==> src/rtl/mem_wb_stage.sv <==
// mem_wb_stage: memory/write-back stage with req/ack data-memory port and register-file write.
// Optional forwarding outputs are enabled by defining MEM_WB_FWD_EN.
module mem_wb_stage #(
  parameter int D_SIZE = 32,
  parameter int A_SIZE = 10
) (
  input  logic              clk,
  input  logic              rst,
  input  logic              in_valid,
  input  logic              reg_we_in,
  input  logic              load_en_in,
  input  logic              mem_re_in,
  input  logic              mem_we_in,
  input  logic [A_SIZE-1:0] addr_in,
  input  logic [D_SIZE-1:0] wdata_in,
  input  logic [D_SIZE-1:0] result_in,
  input  logic [2:0]        dest_reg_in,
  output logic              stall,
  output logic              dmem_req,
  output logic              dmem_we,
  output logic [A_SIZE-1:0] dmem_addr,
  output logic [D_SIZE-1:0] dmem_wdata,
  input  logic [D_SIZE-1:0] dmem_rdata,
  input  logic              dmem_ack,
  output logic              rf_we,
  output logic [2:0]        rf_waddr,
  output logic [D_SIZE-1:0] rf_wdata,
  output logic              err
`ifdef MEM_WB_FWD_EN
  ,
  output logic              fwd_valid,
  output logic [2:0]        fwd_reg,
  output logic [D_SIZE-1:0] fwd_data,
  output logic              fwd_pending,
  output logic [2:0]        fwd_pend_reg
`endif
);
  typedef enum logic {IDLE, MEM} state_t;
  state_t state_q, state_d;
  logic req_q, req_d, we_q, we_d, rf_we_q, rf_we_d, err_q, err_d;
  logic rwe_q, rwe_d, lden_q, lden_d, wr_q, wr_d;
  logic [A_SIZE-1:0] addr_q, addr_d;
  logic [D_SIZE-1:0] wdata_q, wdata_d, rf_wdata_q, rf_wdata_d, res_q, res_d;
  logic [2:0] rf_waddr_q, rf_waddr_d, dest_q, dest_d;
  logic accept, mem_op, done;
  assign accept = in_valid && state_q == IDLE;
  // load_en without a read has no memory source, so it falls back to a plain result write
  assign mem_op = mem_re_in || (mem_we_in && !load_en_in);
  assign done   = state_q == MEM && dmem_ack;
  always_comb begin
    state_d    = state_q;
    req_d      = req_q;
    we_d       = we_q;
    addr_d     = addr_q;
    wdata_d    = wdata_q;
    rf_we_d    = 1'b0;
    rf_waddr_d = rf_waddr_q;
    rf_wdata_d = rf_wdata_q;
    rwe_d      = rwe_q;
    lden_d     = lden_q;
    wr_d       = wr_q;
    dest_d     = dest_q;
    res_d      = res_q;
    err_d      = err_q | (accept && ((mem_re_in && mem_we_in) || (load_en_in && !mem_re_in)));
    if (accept && !mem_op) begin
      rf_we_d    = reg_we_in;
      rf_waddr_d = dest_reg_in;
      rf_wdata_d = result_in;
    end
    if (accept && mem_op) begin
      state_d = MEM;
      req_d   = 1'b1;
      we_d    = mem_we_in && !mem_re_in;
      wr_d    = mem_we_in && !mem_re_in;
      addr_d  = addr_in;
      wdata_d = wdata_in;
      rwe_d   = reg_we_in;
      lden_d  = load_en_in;
      dest_d  = dest_reg_in;
      res_d   = result_in;
    end
    if (done) begin
      state_d    = IDLE;
      req_d      = 1'b0;
      rf_we_d    = rwe_q && !wr_q;
      rf_waddr_d = wr_q ? rf_waddr_q : dest_q;
      rf_wdata_d = wr_q ? rf_wdata_q : (lden_q ? dmem_rdata : res_q);
    end
  end
  always_ff @(posedge clk) begin
    if (rst) begin
      state_q    <= IDLE;
      req_q      <= 1'b0;
      we_q       <= 1'b0;
      addr_q     <= '0;
      wdata_q    <= '0;
      rf_we_q    <= 1'b0;
      rf_waddr_q <= '0;
      rf_wdata_q <= '0;
      err_q      <= 1'b0;
      rwe_q      <= 1'b0;
      lden_q     <= 1'b0;
      wr_q       <= 1'b0;
      dest_q     <= '0;
      res_q      <= '0;
    end else begin
      state_q    <= state_d;
      req_q      <= req_d;
      we_q       <= we_d;
      addr_q     <= addr_d;
      wdata_q    <= wdata_d;
      rf_we_q    <= rf_we_d;
      rf_waddr_q <= rf_waddr_d;
      rf_wdata_q <= rf_wdata_d;
      err_q      <= err_d;
      rwe_q      <= rwe_d;
      lden_q     <= lden_d;
      wr_q       <= wr_d;
      dest_q     <= dest_d;
      res_q      <= res_d;
    end
  end
  assign stall      = state_q == MEM;
  assign dmem_req   = req_q;
  assign dmem_we    = we_q;
  assign dmem_addr  = addr_q;
  assign dmem_wdata = wdata_q;
  assign rf_we      = rf_we_q;
  assign rf_waddr   = rf_waddr_q;
  assign rf_wdata   = rf_wdata_q;
  assign err        = err_q;
`ifdef MEM_WB_FWD_EN
  logic pend_q;
  always_ff @(posedge clk) begin
    if (rst) pend_q <= 1'b0;
    else pend_q <= (accept && mem_op) ? reg_we_in : (done ? 1'b0 : pend_q);
  end
  assign fwd_valid    = rf_we_q;
  assign fwd_reg      = rf_waddr_q;
  assign fwd_data     = rf_wdata_q;
  assign fwd_pending  = pend_q;
  assign fwd_pend_reg = dest_q;
`else
`endif
endmodule

==> config.mk <==
export PLATFORM = asap7
export DESIGN_NAME = mem_wb_stage
export DESIGN_NICKNAME = d
export VERILOG_FILES = /design/src/rtl/mem_wb_stage.sv
export SDC_FILE = /design/constraint.sdc
export NUM_CORES = 1
export LEC_CHECK = 0
export BUFFER_PORTS_ARGS = -buffer_cell BUFx4_ASAP7_75t_R
export CAP_MARGIN = 20
export CORE_UTILIZATION = 45
export CORNER = BC
export CTS_BUF_LIST = BUFx4_ASAP7_75t_R BUFx8_ASAP7_75t_R
export DETAILED_ROUTE_END_ITERATION = 10
export PLACE_DENSITY = 0.76
export SYNTH_ARGS = -nofsm -noshare
export SYNTH_HDL_FRONTEND = slang
export SYNTH_SLANG_ARGS = --single-unit
==> constraint.sdc <==
# times in ps, capacitances in fF
create_clock -name clk -period 270 [get_ports clk]
set_input_delay 40.5 -clock clk [delete_from_list [all_inputs] [get_ports clk]]
set_output_delay 40.5 -clock clk [all_outputs]
set_load 1 [all_outputs]
==> reports/results.ini <==
[cells_and_area]
drive_above_1_share_pct=54.2
nets=972
n_antenna_cell=0
finish.utilization_pct=58.2
area_delta_synth_final_pct=27.5
num-fill-cells=1005

[pwr]
irDropWorstVdd_mv=5.33
pwr-share-seq_pct=41.6
pwr-share-comb_pct=23.2
cellLeakagePower_uw=0.0710
p_switching_uw=452
p_sw_share_pct=25.2
clkPwrFrac_pct=35.1
internal-power_uw=1340
power_density_nw_per_um2=16100

[route]
drt_iter0_markers=163
wl_m2_um=751
vias=6698
drc=0
ant_nets=0
route.m3.wl_um=873
avgRoutedWirePerCell_um=2.08
first_pass_iters=4
routed_wirelength_mm=2.02
wl_m4_um=271
vias_per_cell=6.91
highest_layer=M5

[sta]
setup_ws_ps=62.0
period_share_pct=77.0
rsz0062_at_grt=no
tightestPinTransition_ps=106
finalHoldViolations=0
relSlewSlack_pct=66.9
fin_crit_ps=208
skew_ps=3.16
whs_ps=4.57
setup_violations=0
slew_viol_final=0
fin_setup_tns_ps=0
max_freq_ghz=4.81

[clocking]
clock_latency_ps=56
cts_tree=done
root_buffer=BUFx4
post_cts_resize_count=0
clk_pin_slew_ps=11
cts_buffers=17
cts_sinks=118
cts.htree.levels=4
clock_path_buffers=2

[floorplan]
ioPinCount=199
dieArea_um2=254
coreArea_um2=191
die_x_um=15.9
rows=51
start_util_pct=45.6
die_h_um=15.9

[worst_setup_path]
cp.arrival_ps=256
worst_ep_required_time_ps=318
cp_max_fo=24
criticalPathCategory=reg -> reg
crit_path_start_kind=flop
crit_path_end_kind=flop

[logic_synthesis]
seq_area_frac_synth_pct=39.4
yosys_warnings=1
syn_area_per_cell_um2=0.127
synth.most_common_cell=INVx1
syn_area_um2=87.2
synthCells=685
synthTopCellsByArea=DFFHQNx1 39%, OA211x2 11%, AO31x2 8.6%, AO21x1 8.5%, AND2x2 6.7%
synth_top_area_share_pct=39.4
ys_async_sr_fraction_pct=0
synth_fp_nets=802
synthTopCellsByCount=119 x INVx1, 118 x DFFHQNx1, 85 x AO21x1
synth_top_area_cell=DFFHQNx1
synth_seq_cells=118
ys_types=23
synth_top_flop_cell=DFFHQNx1

[hold_path]
hp-class=in -> reg

[job]
max_cap_violations=0

[place]
pre_cts_ws_ps=58.9
gp_congestion=0.543
dp_hpwl_mm=1.37
portBuffers=198

[global_routing]
grt_max_degree=82
grt_pass1_vias=6552
grt_util_all_layers_pct=9.87
grt_pass1_wl_mm=3.18
grt-ovfl-total=0

[status]
status=complete, no violations

-- logic make-up after synthesis --
| group | synth area share [%] |
|---|---|
| AOI/OAI and AO/OA | 32.9 |
| buffers and inverters | 12.6 |
| and+or+nand+nor | 15.0 |
| DFF | 39.4 |
-- state kept, by name, summed over array words and instances (netlist names) --
register and flops:
dmem_wdata 32, wr_q 1, err 1, rf_wdata 32, rf_waddr 3, res_q 32, lden_q 1, dmem_addr 10
dmem_req 1, dest_q 3, rf_we 1, rwe_q 1
-- path summary, 6_finish.rpt --
path,start,to,slack (ps),cells past startpoint
worst max-delay path,dmem_req,rf_wdata[29],62,5
worst min-delay path,mem_re_in,wr_q,5,2
worst min register to register,wr_q,wr_q,42,1
worst max register to register,dmem_req,rf_wdata[29],62,5
-- repair_timing --
item                                   in CTS  in global routing
endpoints found under the hold margin       3                  0
hold buffers                                1                  0
setup buffers                               0                  0
-- placed cells by master, fill, tap and decap left out, drive strengths merged --
cell | netlist | layout
AND3 | 1 | 1
INV | 122 | 131
AO31 | 32 | 32
AOI221 | 1 | 1
AND2 | 67 | 67
DFFHQN | 118 | 118
NAND2 | 5 | 5
AO211 | 1 | 1
OR2 | 1 | 1
OR3 | 33 | 33
AND4 | 35 | 35
BUF | 64 | 237
AOI21 | 2 | 2
AO21 | 85 | 85
OAI22 | 1 | 1
OA211 | 81 | 81
NOR2 | 1 | 1
OA21 | 35 | 35
-- metrics by stage --
stage                     cell area [um^2]  std cells  power, uW
after floorplan                       87.2        685       1050
after global placement                 107        937       1180
after detailed placement               107        937       1180
after CTS                              111        969       1800
after global routing                   111        969       1840
final                                  111        969       1790
-- power groups by stage --
stage	sequential [uW]	combinational, uW	clock (uW)
floorplan	765	282	0
global placement	765	415	0
detailed placement	766	416	0
CTS	747	419	638
global route	748	436	661
finish	747	417	631
-- critical path: stages, from the launching register on --
cell and delay (ps):
DFFHQNx1 49, NAND2x1 19, AO211x2 47, BUFx3 31
AND4x1 26, AO31x2 18
-- layout make-up --
cell class | instances | area [um^2] | area share (%)
Timing Repair Buffer | 215 | 22.2 | 20.0
Clock buffer | 22 | 3.70 | 3.33
Inverter | 122 | 5.39 | 4.85
Clock inverter | 9 | 0.612 | 0.551
Sequential cell | 118 | 34.4 | 30.9
Tap cell | 102 | 2.97 | 2.68
Multi-Input combinational cell | 381 | 41.9 | 37.7
-- per-layer routing --
| metal | vias to the layer above | GRT usage (%) |
|---|---|---|
| M7 | - | 0 |
| M6 | 0 | 0 |
| M5 | 0 | 3.75 |
| M4 | 114 | 5.95 |
| M3 | 439 | 18.0 |
| M2 | 3467 | 21.0 |
| M1 | 2678 | - |
Power figures use the tool's default switching activity.
